===== config.mk =====
export PLATFORM = ihp-sg13g2
export DESIGN_NAME = lsu_align_unit
export DESIGN_NICKNAME = d
export VERILOG_FILES = /design/src/rtl/lsu_align_unit.sv
export SDC_FILE = /design/constraint.sdc
export NUM_CORES = 1
export LEC_CHECK = 0
export BUFFER_PORTS_ARGS = -buffer_cell sg13g2_buf_1
export CORE_ASPECT_RATIO = 1.5
export CORE_UTILIZATION = 37
export CTS_BUF_LIST = sg13g2_buf_2
export DETAILED_ROUTE_END_ITERATION = 8
export HOLD_SLACK_MARGIN = 0.06
export PLACE_DENSITY = 0.62
export SYNTH_ARGS = -nofsm -noshare
export SYNTH_HDL_FRONTEND = slang
export SYNTH_SLANG_ARGS = --single-unit

===== constraint.sdc =====
create_clock -name clk_i -period 1.6 [get_ports clk_i]
set_input_delay 0.32 -clock clk_i [delete_from_list [all_inputs] [get_ports clk_i]]
set_output_delay 0.32 -clock clk_i [all_outputs]
set_load 0.02 [all_outputs]

===== src/rtl/lsu_align_unit.sv =====
// lsu_align_unit: load/store alignment engine between the MEM stage and the
// data-memory port. Builds byte enables and lane-shifted store data, splits
// accesses that cross a bus word into two aligned beats, and extracts and
// sign/zero-extends load data. Illegal accesses complete as faults without
// touching memory.
//
// Ports:
//   clk_i, rst_i            clock, synchronous active-high reset
//   req_*_i / req_ready_o   pipeline request (accepted in IDLE only)
//   rsp_*_o                 one-cycle completion pulse with data / fault
//   mem_req_*               memory beat request (held until mem_req_ready_i)
//   mem_rsp_valid_i, mem_rdata_i  read data or write acknowledge per beat
//
// state | meaning
// IDLE  | ready for a request; latch and decode on req_valid_i
// REQ0  | first (or only) beat presented to memory
// RSP0  | waiting for first beat data / ack
// REQ1  | second beat of a word-crossing access presented
// RSP1  | waiting for second beat data / ack
// DONE  | rsp_valid_o pulse, then back to IDLE
module lsu_align_unit #(
  parameter int XLEN           = 32,
  parameter int ALEN           = 32,
  parameter int MISALIGN_SPLIT = 1
) (
  input  logic              clk_i,
  input  logic              rst_i,
  input  logic              req_valid_i,
  output logic              req_ready_o,
  input  logic              req_we_i,
  input  logic [2:0]        req_funct3_i,
  input  logic [ALEN-1:0]   req_addr_i,
  input  logic [XLEN-1:0]   req_wdata_i,
  output logic              rsp_valid_o,
  output logic [XLEN-1:0]   rsp_rdata_o,
  output logic              rsp_fault_o,
  output logic              mem_req_valid_o,
  input  logic              mem_req_ready_i,
  output logic              mem_we_o,
  output logic [ALEN-1:0]   mem_addr_o,
  output logic [XLEN-1:0]   mem_wdata_o,
  output logic [XLEN/8-1:0] mem_be_o,
  input  logic              mem_rsp_valid_i,
  input  logic [XLEN-1:0]   mem_rdata_i
);

  localparam int NB = XLEN / 8;
  localparam int OW = $clog2(NB);

  typedef enum logic [2:0] {
    S_IDLE, S_REQ0, S_RSP0, S_REQ1, S_RSP1, S_DONE
  } state_e;

  state_e            state_q, state_d;
  logic              we_q, we_d;
  logic [2:0]        funct3_q, funct3_d;
  logic [ALEN-1:0]   base_q, base_d;
  logic [OW-1:0]     off_q, off_d;
  logic [XLEN-1:0]   wdata_q, wdata_d;
  logic              cross_q, cross_d;
  logic              fault_q, fault_d;
  logic [XLEN-1:0]   beat0_q, beat0_d;
  logic [XLEN-1:0]   beat1_q, beat1_d;

  // request decode
  logic [3:0]        req_size;
  logic [OW-1:0]     req_off;
  logic [4:0]        req_end;
  logic              req_cross;
  logic              req_fault;

  // lane datapath from latched fields
  logic [2*NB-1:0]   be_wide;
  logic [2*XLEN-1:0] wdata_wide;
  logic [XLEN-1:0]   rd_low;
  logic [XLEN-1:0]   lane_mask;
  logic              rd_sign;
  logic [XLEN-1:0]   load_ext;

  always_comb begin
    req_size  = 4'd1 << req_funct3_i[1:0];
    req_off   = req_addr_i[OW-1:0];
    req_end   = 5'(req_off) + 5'(req_size);
    req_cross = req_end > 5'(NB);
    req_fault = (req_funct3_i == 3'b111)
             || ((XLEN == 32) && (req_funct3_i[1:0] == 2'd3))
             || ((XLEN == 32) && (req_funct3_i == 3'b110))
             || (req_we_i && req_funct3_i[2])
             || (req_cross && (MISALIGN_SPLIT == 0));
  end

  // Shifting into a double-width window gives beat 0 in the low half and the
  // spill-over for beat 1 in the high half, for both enables and data.
  always_comb begin
    be_wide = '0;
    case (funct3_q[1:0])
      2'd0:    be_wide[0:0] = '1;
      2'd1:    be_wide[1:0] = '1;
      2'd2:    be_wide[3:0] = '1;
      default: be_wide[7:0] = '1;
    endcase
    be_wide    = be_wide << off_q;
    wdata_wide = {{XLEN{1'b0}}, wdata_q} << {off_q, 3'b000};
  end

  always_comb begin
    rd_low    = XLEN'({beat1_q, beat0_q} >> {off_q, 3'b000});
    lane_mask = '0;
    case (funct3_q[1:0])
      2'd0:    begin lane_mask[7:0]  = '1; rd_sign = rd_low[7];  end
      2'd1:    begin lane_mask[15:0] = '1; rd_sign = rd_low[15]; end
      2'd2:    begin lane_mask[31:0] = '1; rd_sign = rd_low[31]; end
      default: begin lane_mask       = '1; rd_sign = rd_low[XLEN-1]; end
    endcase
    load_ext = (rd_low & lane_mask) | ((rd_sign && !funct3_q[2]) ? ~lane_mask : '0);
  end

  always_comb begin
    state_d         = state_q;
    we_d            = we_q;
    funct3_d        = funct3_q;
    base_d          = base_q;
    off_d           = off_q;
    wdata_d         = wdata_q;
    cross_d         = cross_q;
    fault_d         = fault_q;
    beat0_d         = beat0_q;
    beat1_d         = beat1_q;
    req_ready_o     = 1'b0;
    rsp_valid_o     = 1'b0;
    rsp_fault_o     = 1'b0;
    rsp_rdata_o     = '0;
    mem_req_valid_o = 1'b0;
    mem_we_o        = 1'b0;
    mem_addr_o      = '0;
    mem_wdata_o     = '0;
    mem_be_o        = '0;
    case (state_q)
      S_IDLE: begin
        req_ready_o = 1'b1;
        if (req_valid_i) begin
          we_d     = req_we_i;
          funct3_d = req_funct3_i;
          base_d   = req_addr_i & ~ALEN'(NB - 1);
          off_d    = req_off;
          wdata_d  = req_wdata_i;
          cross_d  = req_cross;
          fault_d  = req_fault;
          beat0_d  = '0;
          beat1_d  = '0;
          state_d  = req_fault ? S_DONE : S_REQ0;
        end
      end
      S_REQ0: begin
        mem_req_valid_o = 1'b1;
        mem_we_o        = we_q;
        mem_addr_o      = base_q;
        mem_be_o        = be_wide[NB-1:0];
        mem_wdata_o     = wdata_wide[XLEN-1:0];
        if (mem_req_ready_i) state_d = S_RSP0;
      end
      S_RSP0: begin
        if (mem_rsp_valid_i) begin
          beat0_d = mem_rdata_i;
          state_d = cross_q ? S_REQ1 : S_DONE;
        end
      end
      S_REQ1: begin
        mem_req_valid_o = 1'b1;
        mem_we_o        = we_q;
        mem_addr_o      = base_q + ALEN'(NB);
        mem_be_o        = be_wide[2*NB-1:NB];
        mem_wdata_o     = wdata_wide[2*XLEN-1:XLEN];
        if (mem_req_ready_i) state_d = S_RSP1;
      end
      S_RSP1: begin
        if (mem_rsp_valid_i) begin
          beat1_d = mem_rdata_i;
          state_d = S_DONE;
        end
      end
      S_DONE: begin
        rsp_valid_o = 1'b1;
        rsp_fault_o = fault_q;
        rsp_rdata_o = (fault_q || we_q) ? '0 : load_ext;
        state_d     = S_IDLE;
      end
      default: state_d = S_IDLE;
    endcase
  end

  always_ff @(posedge clk_i) begin
    if (rst_i) begin
      state_q  <= S_IDLE;
      we_q     <= 1'b0;
      funct3_q <= '0;
      base_q   <= '0;
      off_q    <= '0;
      wdata_q  <= '0;
      cross_q  <= 1'b0;
      fault_q  <= 1'b0;
      beat0_q  <= '0;
      beat1_q  <= '0;
    end else begin
      state_q  <= state_d;
      we_q     <= we_d;
      funct3_q <= funct3_d;
      base_q   <= base_d;
      off_q    <= off_d;
      wdata_q  <= wdata_d;
      cross_q  <= cross_d;
      fault_q  <= fault_d;
      beat0_q  <= beat0_d;
      beat1_q  <= beat1_d;
    end
  end

endmodule

===== ihp-sg13g2_excerpts/config.mk =====
# Excerpt of ihp-sg13g2/config.mk
# A value set with ?= is a default, which the design's own settings replace.
export DONT_USE_CELLS += \
sg13g2_lgcp_1 \
sg13g2_sighold \
sg13g2_slgcp_1 \
sg13g2_dfrbp_2
export IO_PLACER_V ?= Metal2
export IO_PLACER_H ?= Metal3
export CORE_MARGIN ?= 17.5
export PLACE_DENSITY ?= 0.65
export MIN_ROUTING_LAYER    ?= Metal2
export MAX_ROUTING_LAYER    ?= Metal5

===== ihp-sg13g2_excerpts/tech.lef =====
# Excerpt of ihp-sg13g2/lef/sg13g2_tech.lef
LAYER Metal1
  TYPE ROUTING ;
  DIRECTION HORIZONTAL ;
  PITCH 0.42 ;
  WIDTH 0.16 ;
END Metal1
LAYER Metal2
  TYPE ROUTING ;
  DIRECTION VERTICAL ;
  PITCH 0.48 ;
  WIDTH 0.20 ;
END Metal2
LAYER Metal3
  TYPE ROUTING ;
  DIRECTION HORIZONTAL ;
  PITCH 0.42 ;
  WIDTH 0.20 ;
END Metal3
LAYER Metal4
  TYPE ROUTING ;
  DIRECTION VERTICAL ;
  PITCH 0.48 ;
  WIDTH 0.20 ;
END Metal4
LAYER Metal5
  TYPE ROUTING ;
  DIRECTION HORIZONTAL ;
  PITCH 0.42 ;
  WIDTH 0.20 ;
END Metal5
# Excerpt of ihp-sg13g2/lef/sg13g2_stdcell.lef
SITE CoreSite
  CLASS CORE ;
  SIZE 0.48 BY 3.78 ;
END CoreSite

===== ihp-sg13g2_excerpts/setRC.tcl =====
# Excerpt of ihp-sg13g2/setRC.tcl
# kohm/um and pF/um, for estimates until the routed wires are extracted.
set_layer_rc -layer Metal2 -resistance 2.53519E-03 -capacitance 1.69121E-04
set_layer_rc -layer Metal3 -resistance 1.54329E-03 -capacitance 1.82832E-04
set_layer_rc -layer Metal4 -resistance 6.31424E-04 -capacitance 1.66454E-04
set_layer_rc -layer Metal5 -resistance 6.84051E-04 -capacitance 8.57431E-05
set_wire_rc -signal -resistance 2.07259E-03 -capacitance 1.73072E-04
set_wire_rc -clock -resistance 2.48603E-03 -capacitance 1.44812E-04

===== ihp-sg13g2_excerpts/cells.lib =====
/* An excerpt, not the whole library; the values are those that the flow read. Cells: for some kinds
   of gate, the type with the most total area after synthesis of run 1. Some cells of the worst
   setup path after synthesis of run 1 are included. Some of that path's arcs have their delay
   table, with only the index points near the path's slews and loads. Everything else is left out.
   */
/* ihp-sg13g2/lib/sg13g2_stdcell_typ_1p20V_25C.lib */
library (sg13g2_stdcell_typ_1p20V_25C) {
  delay_model : table_lookup;
  capacitive_load_unit (1,pf);
  leakage_power_unit : "1pW";
  time_unit : "1ns";
  voltage_unit : "1V";
  input_threshold_pct_fall : 50;
  input_threshold_pct_rise : 50;
  nom_temperature : 25;
  nom_voltage : 1.2;
  output_threshold_pct_fall : 50;
  output_threshold_pct_rise : 50;
  slew_lower_threshold_pct_fall : 20;
  slew_lower_threshold_pct_rise : 20;
  slew_upper_threshold_pct_fall : 80;
  slew_upper_threshold_pct_rise : 80;
  operating_conditions (sg13g2_stdcell_typ_1p20V_25C) {
    process : 1;
    temperature : 25;
    voltage : 1.2;
  }
  lu_table_template (TIMING_DELAY_7x7ds1) {
    variable_1 : input_net_transition;
    variable_2 : total_output_net_capacitance;
  }
  cell (sg13g2_a21oi_1) {
    area : 9.072;
    cell_leakage_power : 114.477;
    pin (Y) {
      direction : "output";
      function : "!((A1*A2)+B1)";
    }
    pin (A1) {
      direction : "input";
      capacitance : 0.00301392;
      rise_capacitance : 0.00298592;
      fall_capacitance : 0.00304192;
    }
    pin (A2) {
      direction : "input";
      capacitance : 0.00304949;
      rise_capacitance : 0.00309582;
      fall_capacitance : 0.00300316;
    }
    pin (B1) {
      direction : "input";
      capacitance : 0.00287829;
      rise_capacitance : 0.0029488;
      fall_capacitance : 0.00280779;
    }
  }
  cell (sg13g2_and4_1) {
    area : 14.5152;
    pin (X) {
      direction : "output";
      function : "(A*B*C*D)";
      timing () {
        related_pin : "C";
        timing_sense : positive_unate;
        timing_type : combinational;
        cell_rise (TIMING_DELAY_7x7ds1) {
          index_1 ("0.0186, 0.0966");
          index_2 ("0.001, 0.0234");
          values ( \
            "0.135677, 0.218892", \
            "0.163985, 0.247489" \
          );
        }
      }
    }
    pin (A) {
      direction : "input";
      capacitance : 0.00236977;
      rise_capacitance : 0.0023564;
      fall_capacitance : 0.00238314;
    }
    pin (B) {
      direction : "input";
      capacitance : 0.00249579;
      rise_capacitance : 0.00253026;
      fall_capacitance : 0.00246131;
    }
    pin (C) {
      direction : "input";
      capacitance : 0.00249119;
      rise_capacitance : 0.00253497;
      fall_capacitance : 0.00244741;
    }
    pin (D) {
      direction : "input";
      capacitance : 0.00249915;
      rise_capacitance : 0.00255237;
      fall_capacitance : 0.00244592;
    }
  }
  cell (sg13g2_buf_8) {
    area : 23.5872;
    pin (X) {
      direction : "output";
      function : "A";
      timing () {
        related_pin : "A";
        timing_sense : positive_unate;
        timing_type : combinational;
        cell_rise (TIMING_DELAY_7x7ds1) {
          index_1 ("0.0186, 0.0966, 0.174");
          index_2 ("0.001, 0.1872, 0.312");
          values ( \
            "0.0558704, 0.128711, 0.172578", \
            "0.0936785, 0.167695, 0.211413", \
            "0.118276, 0.194256, 0.23788" \
          );
        }
      }
    }
    pin (A) {
      direction : "input";
      capacitance : 0.00856578;
      rise_capacitance : 0.00870885;
      fall_capacitance : 0.00842272;
    }
  }
  cell (sg13g2_dfrbpq_1) {
    area : 48.9888;
    cell_leakage_power : 510.516;
    pin (Q) {
      direction : "output";
      function : "IQ";
    }
    pin (CLK) {
      direction : "input";
      capacitance : 0.00276968;
      rise_capacitance : 0.00296935;
      fall_capacitance : 0.00253673;
    }
    pin (D) {
      direction : "input";
      capacitance : 0.00141962;
      rise_capacitance : 0.00140953;
      fall_capacitance : 0.00142972;
    }
    pin (RESET_B) {
      direction : "input";
      capacitance : 0.00508666;
      rise_capacitance : 0.00509659;
      fall_capacitance : 0.00507838;
    }
    ff (IQ,IQN) {
      clear : "RESET_B'";
      clocked_on : "CLK";
      next_state : "D";
    }
  }
  cell (sg13g2_nand2_1) {
    area : 7.2576;
    cell_leakage_power : 81.2456;
    pin (Y) {
      direction : "output";
      function : "!(A*B)";
    }
    pin (A) {
      direction : "input";
      capacitance : 0.00288593;
      rise_capacitance : 0.00292764;
      fall_capacitance : 0.00284422;
    }
    pin (B) {
      direction : "input";
      capacitance : 0.00297812;
      rise_capacitance : 0.00309603;
      fall_capacitance : 0.0028602;
    }
  }
  cell (sg13g2_nand3_1) {
    area : 9.072;
    pin (Y) {
      direction : "output";
      function : "!(A*B*C)";
      timing () {
        related_pin : "C";
        timing_sense : negative_unate;
        timing_type : combinational;
        cell_fall (TIMING_DELAY_7x7ds1) {
          index_1 ("0.0186, 0.0966, 0.174");
          index_2 ("0.001, 0.0234, 0.039");
          values ( \
            "0.0571511, 0.192513, 0.285443", \
            "0.0828929, 0.223763, 0.317191", \
            "0.099889, 0.250183, 0.344842" \
          );
        }
      }
    }
    pin (A) {
      direction : "input";
      capacitance : 0.00287977;
      rise_capacitance : 0.00291574;
      fall_capacitance : 0.0028438;
    }
    pin (B) {
      direction : "input";
      capacitance : 0.00300949;
      rise_capacitance : 0.00311491;
      fall_capacitance : 0.00290407;
    }
    pin (C) {
      direction : "input";
      capacitance : 0.00297917;
      rise_capacitance : 0.00310025;
      fall_capacitance : 0.00285809;
    }
  }
  cell (sg13g2_nor4_2) {
    area : 21.7728;
    pin (Y) {
      direction : "output";
      function : "!(A+B+C+D)";
      timing () {
        related_pin : "D";
        timing_sense : negative_unate;
        timing_type : combinational;
        cell_rise (TIMING_DELAY_7x7ds1) {
          index_1 ("0.0966, 0.174");
          index_2 ("0.001, 0.0468, 0.078");
          values ( \
            "0.0865372, 0.365531, 0.550956", \
            "0.10441, 0.392836, 0.578081" \
          );
        }
      }
    }
    pin (A) {
      direction : "input";
      capacitance : 0.00575888;
      rise_capacitance : 0.00569235;
      fall_capacitance : 0.0058254;
    }
    pin (B) {
      direction : "input";
      capacitance : 0.00571716;
      rise_capacitance : 0.00569981;
      fall_capacitance : 0.0057345;
    }
    pin (C) {
      direction : "input";
      capacitance : 0.00567206;
      rise_capacitance : 0.00570015;
      fall_capacitance : 0.00564397;
    }
    pin (D) {
      direction : "input";
      capacitance : 0.00553397;
      rise_capacitance : 0.00571868;
      fall_capacitance : 0.00534926;
    }
  }
}

* Yosys cells after proc, flatten, opt, wreduce, memory -nomap -nowiden *
Index checks and enable logic that the tools add are counted.

storage, ports and cells
  flip-flop bits (word level) = 137
  bits in latches = 0
  memory bits (writable) = 0
  bits in read-only memories = 0
  input bits = 105
  output and inout bits = 105
  logic and storage cells = 82
  memories kept = 0

cells by class
  $add $sub $neg = 2
  multiply operators = 0
  divide/modulo/power cells = 0
  order comparisons = 1
  equality and inequality tests = 15
  shift-type cells = 4
  multiplexer cells = 29
  bitwise operators = 3
  reductions and logical operators = 18

operators by type and width
  operator               count
  $pmux 32 s2            4
  $mux 32                5
  $shl 32x5->64          1
  $shr 64x5->32          1
  $add 32x3->32 const B  1
  $and 32x32->32         1
  $not 32->32            1
  $or 32x32->32          1
  $mux 3                 7
  $mux 16                1
  $pmux 3 s5             1
  $eq 3x3->1 const B     4
  $ne 2x2->1 const B     5
  $mux 8                 1
  $pmux 4 s2             1
  $shl 8x2->8            1
  $eq 3x2->1 const B     2
  $mux 1                 6
  $reduce_and 3->1       2
  $add 2x4->5            1
  $gt 5x3->1 const B     1
  $reduce_and 5->1       1
  $eq 2x2->1 const B     2
  $logic_or 1x1->1       4
  14 further kinds       17

* Depth between registers and ports, before layout *
Gate-level depths: netlist of run 1.

  depth in word-level cells = 8
  depth in mapped cells = 9
  mapped depth without buffers = 6

* Least setup slack after synthesis of run 1 *
Ideal clock, no wire load.

  path kind = register to output
  start = reg base_q[12]
  end = out mem_addr_o[30]
  data arrival time = 1.156 ns
  slack = 0.124 ns
  cell stages (with the launch flop) = 7
  buffers on the path = 1
  cells stage by stage = dfrbpq_1 -> and4_1 -> and4_1 -> buf_8 -> nand3_1 -> nor4_2 -> mux2_1

between the ends
  word-level cells in the longest chain between the ends = 2

ends and longest elaborated chain
  element                 RTL line  RTL
  from (decl)             57        logic [ALEN-1:0] base_q, base_d;
  from (signal assigned)  208       base_q <= base_d;
  $add 32x3->32           171       mem_addr_o = base_q + ALEN'(NB);
  $pmux 32 s2             138       case (state_q)
  to (decl)               40        output logic [ALEN-1:0] mem_addr_o,

Every way passes these cells.

* Worst setup path after layout of run 1 *
  start = reg state_q[1]
  end = out rsp_rdata_o[12]

between the ends
  word-level cells in the longest chain between the ends = 2

ends and longest elaborated chain
  element                 RTL line  RTL
  from (decl)             54        state_e state_q, state_d;
  from (signal assigned)  205       state_q <= state_d;
  $eq 3x3->1              138
  $mux 32                 138
  to (decl)               35        output logic [XLEN-1:0] rsp_rdata_o,

Every way passes these cells.

* Use of the excerpt's cells after synthesis of run 1 *
instances and area
  library cell                   count  total area (um^2)
  dfrbpq_1                       129    6319.6
  nand2_1                        221    1603.9
  a21oi_1                        141    1279.2
  nand3_1                        69     626.0
  buf_8                          6      141.5
  and4_1                         9      130.6
  nor4_2                         4      87.1
  types not in the excerpt (32)  414    5019.2
  all cells                      993    15207.1

* Slew, load and delay along the worst setup path after synthesis of run 1 *
Ideal clock, no wire load.

start of the path
  path kind = register to output
  clock arrival at the launching flip-flop = 0.0000 ns

arcs
  library cell  pins      transitions   slew at the input (ns)  fanout  load (pF)  cell delay (ns)  output arrival (ns)
  dfrbpq_1      CLK -> Q  rise -> rise  0.0000                  5       0.0170     0.1938           0.1938
  and4_1        C -> X    rise -> rise  0.0784                  3       0.0088     0.1863           0.3801
  and4_1        C -> X    rise -> rise  0.0611                  1       0.0087     0.1798           0.5599
  buf_8         A -> X    rise -> rise  0.0610                  7       0.0206     0.0842           0.6441
  nand3_1       C -> Y    rise -> fall  0.0258                  4       0.0162     0.1516           0.7957
  nor4_2        D -> Y    fall -> rise  0.1559                  1       0.0051     0.1258           0.9215
  mux2_1        S -> X    rise -> fall  0.1210                  1       0.0200     0.2347           1.1562

end of the path
  data arrival time = 1.1562 ns
  required time = 1.2800 ns
  slack = 0.1238 ns

==> results of run 1 <==
-- registers in the layout, indices dropped and copies added (netlist names) --
| signal | cells |
|---|---|
| beat1_q | 24 |
| off_q | 2 |
| base_q | 30 |
| beat0_q | 32 |
| we_q | 1 |
| fault_q | 1 |
| state_q | 3 |
| wdata_q | 32 |
| cross_q | 1 |
| funct3_q | 3 |
-- metrics by stage --
stage,setup TNS [ns],util,hold WS [ns],instances
detailed placement,-0.753,0.447,0.300,1403
floorplan,0,-,0.273,1122
CTS,-22.77,0.552,0.0604,1593
finish,-23.85,0.591,0.142,1642
global placement,-0.192,0.447,0.292,1403
global route,-41.16,0.591,0.0539,1642
-- logic make-up after synthesis --
group / Yosys count / share of synthesized area
buffers and inverters: 116 / 0.0660
DFF: 129 / 0.416
muxes: 58 / 0.111
AOI/OAI and AO/OA: 223 / 0.144
and+or+nand+nor: 440 / 0.238
other: 2 / 0.000955
xor gates and xnor gates: 25 / 0.0239
-- critical path, stage by stage (launching register included) --
cell	delay [ns]
dfrbpq_2	0.21
buf_8	0.08
nor2b_2	0.06
nand3_1	0.09
buf_2	0.13
buf_2	0.09
nor2b_2	0.07
and2_2	0.18
buf_8	0.10
a21o_1	0.10
buf_8	0.09
-- final timing paths --
path	start	slack (ns)	to	cells after the start
worst max-delay path	state_q[1]	-0.37	rsp_rdata_o[12]	10
worst min-delay path	req_funct3_i[1]	0.14	funct3_q[1]	3
worst max register to register	state_q[1]	0.02	beat1_q[13]	15
worst min register to register	wdata_q[23]	0.32	wdata_q[23]	2
-- Yosys cell counts (4+ instances only) --
library cell,instances,area share
nand2_1,221,0.11
a21oi_1,141,0.084
dfrbpq_1,129,0.42
nor2_1,71,0.034
nand3_1,69,0.041
buf_1,68,0.032
a22oi_1,33,0.024
mux4_1,32,0.080
a21o_1,27,0.023
mux2_1,26,0.031
buf_2,19,0.011
o21ai_1,19,0.011
xnor2_1,19,0.018
inv_1,17,0.0061
nor3_1,15,0.0089
and2_1,14,0.0084
nor2b_1,11,0.0066
and4_1,9,0.0086
nor4_1,7,0.0050
buf_8,6,0.0093
xor2_1,6,0.0057
nand4_1,5,0.0036
nor4_2,4,0.0057
-- routing by layer --
metal / part of all wire / up-vias / GRT usage
Metal2: 0.55 / 4429 / 0.275
Metal1: - / 4740 / -
Metal4: 0.054 / 4 / 0.00107
Metal5: 0.00033 / - / 0
Metal3: 0.39 / 336 / 0.144
-- timing repair --
item,in CTS,in global routing
gates cloned,0,0
gates resized for setup,345,145
endpoints found under the setup margin,100,178
hold endpoints to repair,90,24
hold buffers,79,19
pin swaps,63,66
setup buffers,63,46
-- power by group through the flow --
| stage | Sequential, uW | Combinational [uW] | Clock, uW |
|---|---|---|---|
| 2_1_floorplan | 4770 | 1040 | 0 |
| 3_3_place_gp | 4810 | 1490 | 0 |
| 3_5_place_dp | 4820 | 1510 | 0 |
| 4_1_cts | 4760 | 2060 | 1470 |
| 5_1_grt | 4770 | 2570 | 1640 |
| 6_report | 4760 | 2410 | 1450 |
-- layout make-up --
cell class	count	share of cell area
clock buffer	49	0.0186
clock inverter	1	0.000227
inverter	19	0.00530
multi-input combinational	746	0.346
sequential	129	0.264
tie	131	0.0397
timing repair buffer	567	0.326
==> flow_summary.toml, run 1 <==
[cts]
htreeDepth = 5
clock-sinks = 129
cts_buffers = 49
cts.path.max_buffers = 3
clkLatencyLatePin_ns = 0.44
cts.clk_slew.worst_paths_ns = 0.05
cts_tree = "built"
root_buffer = "buf_2"

[die]
boundaryPins = 210
start_util = 0.375
std_cell_rows = 65
die_x_um = 201
core_um2 = 40600
die_h_um = 283
taps = 0
design.die.area_um2 = 56800

[critical_path]
crit_path_end_kind = "primary output"
crit_path_max_fanout = 5
crit_type = "reg -> out"
required_ns = 1.28
start_kind = "register"
cp.arrival_ns = 1.65

[cells_and_area]
nFillCells = 2121
layout_common_cells = "237 x buf_1, 200 x nand2_1, 154 x buf_2, 135 x a21oi_1, 129 x tiehi"
seqCellArea_um2 = 6340
final_area_um2 = 24000
multi_input_area_um2 = 8290
final_common_cell = "buf_1"
layout.nets = 1748
area_growth_pct = 57.5
drive_gt1_frac = 0.247
diodes = 0

[place]
placed_area_um2 = 18100
place_ws_ns = -0.135
dpl.hpwl_mm = 33.1
gp_congestion = 0.529
port_buffers = 207

[logic_synthesis]
syn-cell-area_um2 = 15200
yosysSeqAreaShare = 0.416
ys_types = 39
synth-main-ff-cell = "dfrbpq_1"
syn_area_per_cell_um2 = 15.3
syn_inst = 993
ys_seq_elements = 129
ys_warn_count = 1

[detailed_routing]
drt_first_iter_violations = 625
wl_metal4_mm = 2.47
metal2Wirelength_mm = 25.1
wl_mm = 45.4
routedWlPerCell_um = 27.6
vias_per_cell = 5.79
first_pass_iters = 5
drc_errors = 0
antenna_left = 0
route.metal3.wl_mm = 17.8
vias = 9509

[timing]
hold_viol_final = 0
drv_fanout = 1
tightestPinTransition_ns = 0.211
rsz0062_at_grt = "yes"
maxSlewViolCount = 0
fin_ws_ns = -0.369
finalClockSkew_ns = 0.0134
max_freq_ghz = 0.508
setup_violations = 97
relSlewSlack = 0.916
period_share = 1.23
min_period_ns = 1.97

[worst_hold_path]
hp-class = "in -> reg"

[grt]
grt_pass1_wl_mm = 65.8
grt_remaining_overflow = 0
grt_max_degree = 17
first_global_vias = 9282
grt_antenna_before_repair = 0
grt_usage = 0.102

[status]
status = "complete, but fails checks"
violations = "fanout limit, setup timing"

[pwr]
power.density_nw_per_um2 = 360
combinationalPowerShare = 0.279
ir_worst_vdd_mv = 13.7
p_leak_uw = 1.24
clkPwrFrac = 0.168
p_int_uw = 6570
power.total_uw = 8620
power.switching_uw = 2050
p_sw_frac = 0.238
power_frac_seq = 0.552

[flow_run]
maxCapViolCount = 0
Power figures use the tool's default switching activity.
==> run 2: changes to the inputs <==
Clock period 1.6 ns to 1.9 ns, I/O delays scaled along.
==> run 2 against run 1 <==
  * The flow still finishes with violations (fanout limit, setup timing)
  * Via count shrank 4.6%
  * Clock skew up 0.0012 ns
  * Die area did not move
  * Highest routed layer unchanged
==> flow_summary.toml, run 2 (synthesized netlist as in run 1, its figures left out) <==
[status]
status = "complete, but fails checks"
violations = "fanout limit, setup timing"

[timing]
rsz0062_at_grt = "yes"
finalClockSkew_ns = 0.0145
drv_fanout = 1
tightestPinTransition_ns = 0.293
timing.hold.ws_ns = 0.128
hold_viol_final = 0
setup_tns_ns = -3.60
min_period_ns = 2.06
period_share = 1.08
setup_violations = 46
relSlewSlack = 0.883
fin_ws_ns = -0.160
max_freq_ghz = 0.485
maxSlewViolCount = 0

[grt]
grt_usage = 0.0969
grt_remaining_overflow = 0
grt_max_degree = 17
first_global_vias = 8770
grt_pass1_wl_mm = 62.5
grt_antenna_before_repair = 0

[detailed_routing]
vias = 9071
routedWlPerCell_um = 28.0
first_pass_iters = 5
wl_metal4_mm = 1.74
antenna_left = 0
drc_errors = 0
route.metal3.wl_mm = 17.4
drt_first_iter_violations = 608
wl_mm = 43.9
vias_per_cell = 5.79
metal2Wirelength_mm = 24.7

[critical_path]
crit_path_max_fanout = 4
critPathBufInv = 4
crit_type = "reg -> out"
reg2reg_depth = 9
crit_path_end_kind = "primary output"
crit_family = "simple AND/OR/NAND/NOR gates"
cp.arrival_ns = 1.68
cp.depth = 9
cpPeakStageDelay_ns = 0.20
crit_top_cell = "buf_2"
path_cells = "and4_1 -> nand4_1 -> buf_2 -> buf_8 -> buf_1 -> nor4_2 -> xnor2_1 -> nor2_1 -> buf_2"
start_kind = "register"
cp_slowest_cell = "dfrbpq_2"
required_ns = 1.52

[die]
design.die.area_um2 = 56800
boundaryPins = 210
taps = 0
std_cell_rows = 65
start_util = 0.375
die_h_um = 283
die_x_um = 201
core_um2 = 40600

[cells_and_area]
layout_common_cells = "238 x buf_1, 208 x nand2_1, 161 x buf_2, 136 x a21oi_1, 129 x tiehi"
diodes = 0
drive_gt1_frac = 0.210
final_common_cell = "buf_1"
top_regs = "beat0_q: 32 flops, wdata_q: 32 flops, base_q: 30 flops"
layout.nets = 1674
area_growth_pct = 43.2

[pwr]
p_leak_uw = 1.32
power.density_nw_per_um2 = 312
power.total_uw = 6800
ir_worst_vdd_mv = 4.60

[cts]
cts_tree = "built"
cts_buffers = 49
clock-sinks = 129
cts.path.max_buffers = 3
cts.clk_slew.worst_paths_ns = 0.05
clkLatencyLatePin_ns = 0.45
htreeDepth = 5
root_buffer = "buf_2"

[place]
port_buffers = 207
gp_congestion = 0.526
dpl.hpwl_mm = 33.5
place_ws_ns = 0.190

[worst_hold_path]
min_path_cells = 3
hp-class = "in -> reg"

[flow_run]
maxCapViolCount = 0
run 2: changes by cell type in the layout (fill, tap and decap cells not counted), sizes merged:
cell / delta
buf: -48
dlygate4sd3: -26
run 2: per-stage QoR:
step	cells	util	area, um^2
after floorplan	1122	-	16100
after CTS	1461	0.473	19200
after global placement	1369	0.439	17800
after global routing	1568	0.537	21800
after detailed placement	1369	0.439	17800
final	1568	0.537	21800
run 2: final timing paths:
kind                   start             end  slack [ns]
max               base_q[13]  mem_addr_o[24]       -0.16
min          req_wdata_i[19]     wdata_q[19]        0.13
max reg2reg       state_q[1]     beat1_q[18]        0.24
min reg2reg      beat1_q[16]     beat1_q[16]        0.31
run 2: where the power goes:
group	switching (uW)	internal [uW]	total (uW)
combinational	812	763	1580
clock	693	508	1200
sequential	118	3900	4020
run 2: timing repair:
item	in CTS	in global routing
endpoints found under the setup margin	91	95
resized for setup	160	166
hold buffers	0	72
hold endpoints to repair	0	76
pin swaps	27	56
setup buffers	43	38
run 2: metal layers:
metal / track usage / part of all wire / vias up
Metal5: 0 / 0.000046 / -
Metal4: 0.00305 / 0.040 / 2
Metal3: 0.137 / 0.40 / 264
Metal2: 0.259 / 0.56 / 4216
Metal1: - / - / 4589
run 2: area by class of cell:
type	instances	area, um^2
Clock inverter	1	5.44
Inverter	19	142
Multi-Input combinational cell	746	8170
Fill cell	2265	18800
Tie cell	131	951
Sequential cell	129	6360
Timing Repair Buffer	493	5700
Clock buffer	49	445
run 2: worst reg2reg max path: stages, from the launching register on:
cell and delay (ns):
dfrbpq_2 0.20, buf_8 0.08, buf_1 0.06, buf_1 0.11, nor3_2 0.14, and2_1 0.26
a21o_1 0.25, buf_1 0.22, nand3_1 0.12, a21oi_1 0.09
==> run 3: changes to the inputs <==
Settings changed: PLACE_DENSITY 0.62 to 0.61.
==> run 3 against run 2 <==
  * The flow still finishes with violations (fanout limit, setup timing)
  * Sequential share of layout area increased by 0.93 points
  * Clock skew increased by 0.00069 ns
  * Cell count decreased by 2.6%
  * Count of clock-buffer cells in the layout unchanged
  * Fmax increased by 1.3%
  * Register-to-register slack improved by 0.02 ns
  * Sequential cell count unchanged
  * Die area unchanged
  * Utilization decreased by 1.7 points
  * Design area decreased by 3.2%
  * Critical path type unchanged
  * Largest cell class unchanged
==> flow_summary.toml, run 3 (synthesized netlist as in run 1, its figures left out) <==
[grt]
grt_max_degree = 17
grt_antenna_before_repair = 0
first_global_vias = 8763
grt_usage = 0.0964
grt_pass1_wl_mm = 62.2
grt_remaining_overflow = 0

[die]
core_um2 = 40600
die_h_um = 283
start_util = 0.375
design.die.area_um2 = 56800
die_x_um = 201
std_cell_rows = 65
taps = 0
boundaryPins = 210

[timing]
finalClockSkew_ns = 0.0152
hold_viol_final = 0
drv_fanout = 1
relSlewSlack = 0.842
tightestPinTransition_ns = 0.396
timing.hold.ws_ns = 0.125
fin_ws_ns = -0.133
setup_violations = 50
rsz0062_at_grt = "yes"
maxSlewViolCount = 0
min_period_ns = 2.03
period_share = 1.07
max_freq_ghz = 0.492

[detailed_routing]
drt_first_iter_violations = 538
wl_metal4_mm = 1.71
route.metal3.wl_mm = 17.5
antenna_left = 0
drc_errors = 0
vias_per_cell = 5.83
routedWlPerCell_um = 28.2
metal2Wirelength_mm = 23.9
wl_mm = 43.2
first_pass_iters = 4
vias = 8911

[pwr]
power.density_nw_per_um2 = 320
p_leak_uw = 1.33
ir_worst_vdd_mv = 6.78
power.total_uw = 6740

[cells_and_area]
final_area_um2 = 21100
top_regs = "beat0_q: 32 flops, wdata_q: 32 flops, base_q: 30 flops"
diodes = 0
drive_gt1_frac = 0.213
layout_common_cells = "242 x buf_1, 216 x nand2_1, 158 x buf_2, 137 x a21oi_1, 129 x tiehi"
nFillCells = 2370
multi_input_area_um2 = 8160
layout.nets = 1634
seqCellArea_um2 = 6350
area_growth_pct = 38.7
final_cells = 1528
final_common_cell = "buf_1"

[place]
placed_cells = 1362
place_ws_ns = 0.0985
gp_congestion = 0.536
dpl.hpwl_mm = 33.0
placed_area_um2 = 17700
port_buffers = 207

[cts]
cts.path.max_buffers = 3
clock-sinks = 129
root_buffer = "buf_2"
cts_tree = "built"
htreeDepth = 5
clkLatencyLatePin_ns = 0.43
cts_buffers = 49
cts.clk_slew.worst_paths_ns = 0.06

[status]
violations = "fanout limit, setup timing"
status = "complete, but fails checks"

[flow_run]
maxCapViolCount = 0

[critical_path]
cpPeakStageDelay_ns = 0.21
crit_path_end_kind = "primary output"
cp.arrival_ns = 1.65
required_ns = 1.52
path_cells = "and4_1 -> buf_1 -> nand4_1 -> buf_2 -> nor4_2 -> nand3b_1 -> a21oi_2 -> buf_8"
cp_slowest_cell = "dfrbpq_2"
crit_path_max_fanout = 4
crit_type = "reg -> out"
start_kind = "register"

[worst_hold_path]
hp-class = "in -> reg"
run 3: path summary, 6_finish.rpt:
kind                         from             end  slack [ns]  depth (start not counted)
setup / recovery        base_q[6]  mem_addr_o[28]       -0.13                          8
hold / removal    req_wdata_i[31]     wdata_q[31]        0.13                          3
setup reg to reg       state_q[1]      base_q[16]        0.26                         10
hold reg to reg       beat1_q[18]     beat1_q[18]        0.31                          2
run 3: routing by layer:
metal	track usage	share of wire	up-vias
Metal1	-	-	4512
Metal2	0.255	0.55	4150
Metal3	0.139	0.41	245
Metal4	0.00244	0.040	4
Metal5	0	0.0010	-
run 3: through the flow:
stage	TNS [ns]	util
global route	-14.09	0.520
floorplan	0	-
global placement	0	0.437
CTS	-2.78	0.480
detailed placement	0	0.437
finish	-2.78	0.520
run 3: area by class of cell:
class                   count  area share
clock buffers              49      0.0211
clock inverters             1    0.000258
inverters                  19     0.00637
multi-input cells         746       0.387
flip-flops and latches    129       0.301
tie cells                 131      0.0451
repair buffers            453       0.239
run 3: report_power, final:
group | internal, uW | switching [uW]
Sequential | 3900 | 118
Combinational | 712 | 789
Clock | 508 | 710
Total | 5120 | 1620
run 3: worst max-delay path, delay by kind of cell (launching register included):
family          cells  cell delay (ns)
flops               1             0.21
simple gates        4             0.59
compound gates      1             0.13
buf+inv             3             0.30
run 3: repair_timing:
action | CTS | global route
hold buffers | 0 | 31
endpoints found under the setup margin | 94 | 94
pin swaps | 30 | 57
setup buffers | 62 | 34
endpoints found under the hold margin | 0 | 32
resized for setup | 209 | 132
cloned | 0 | 0
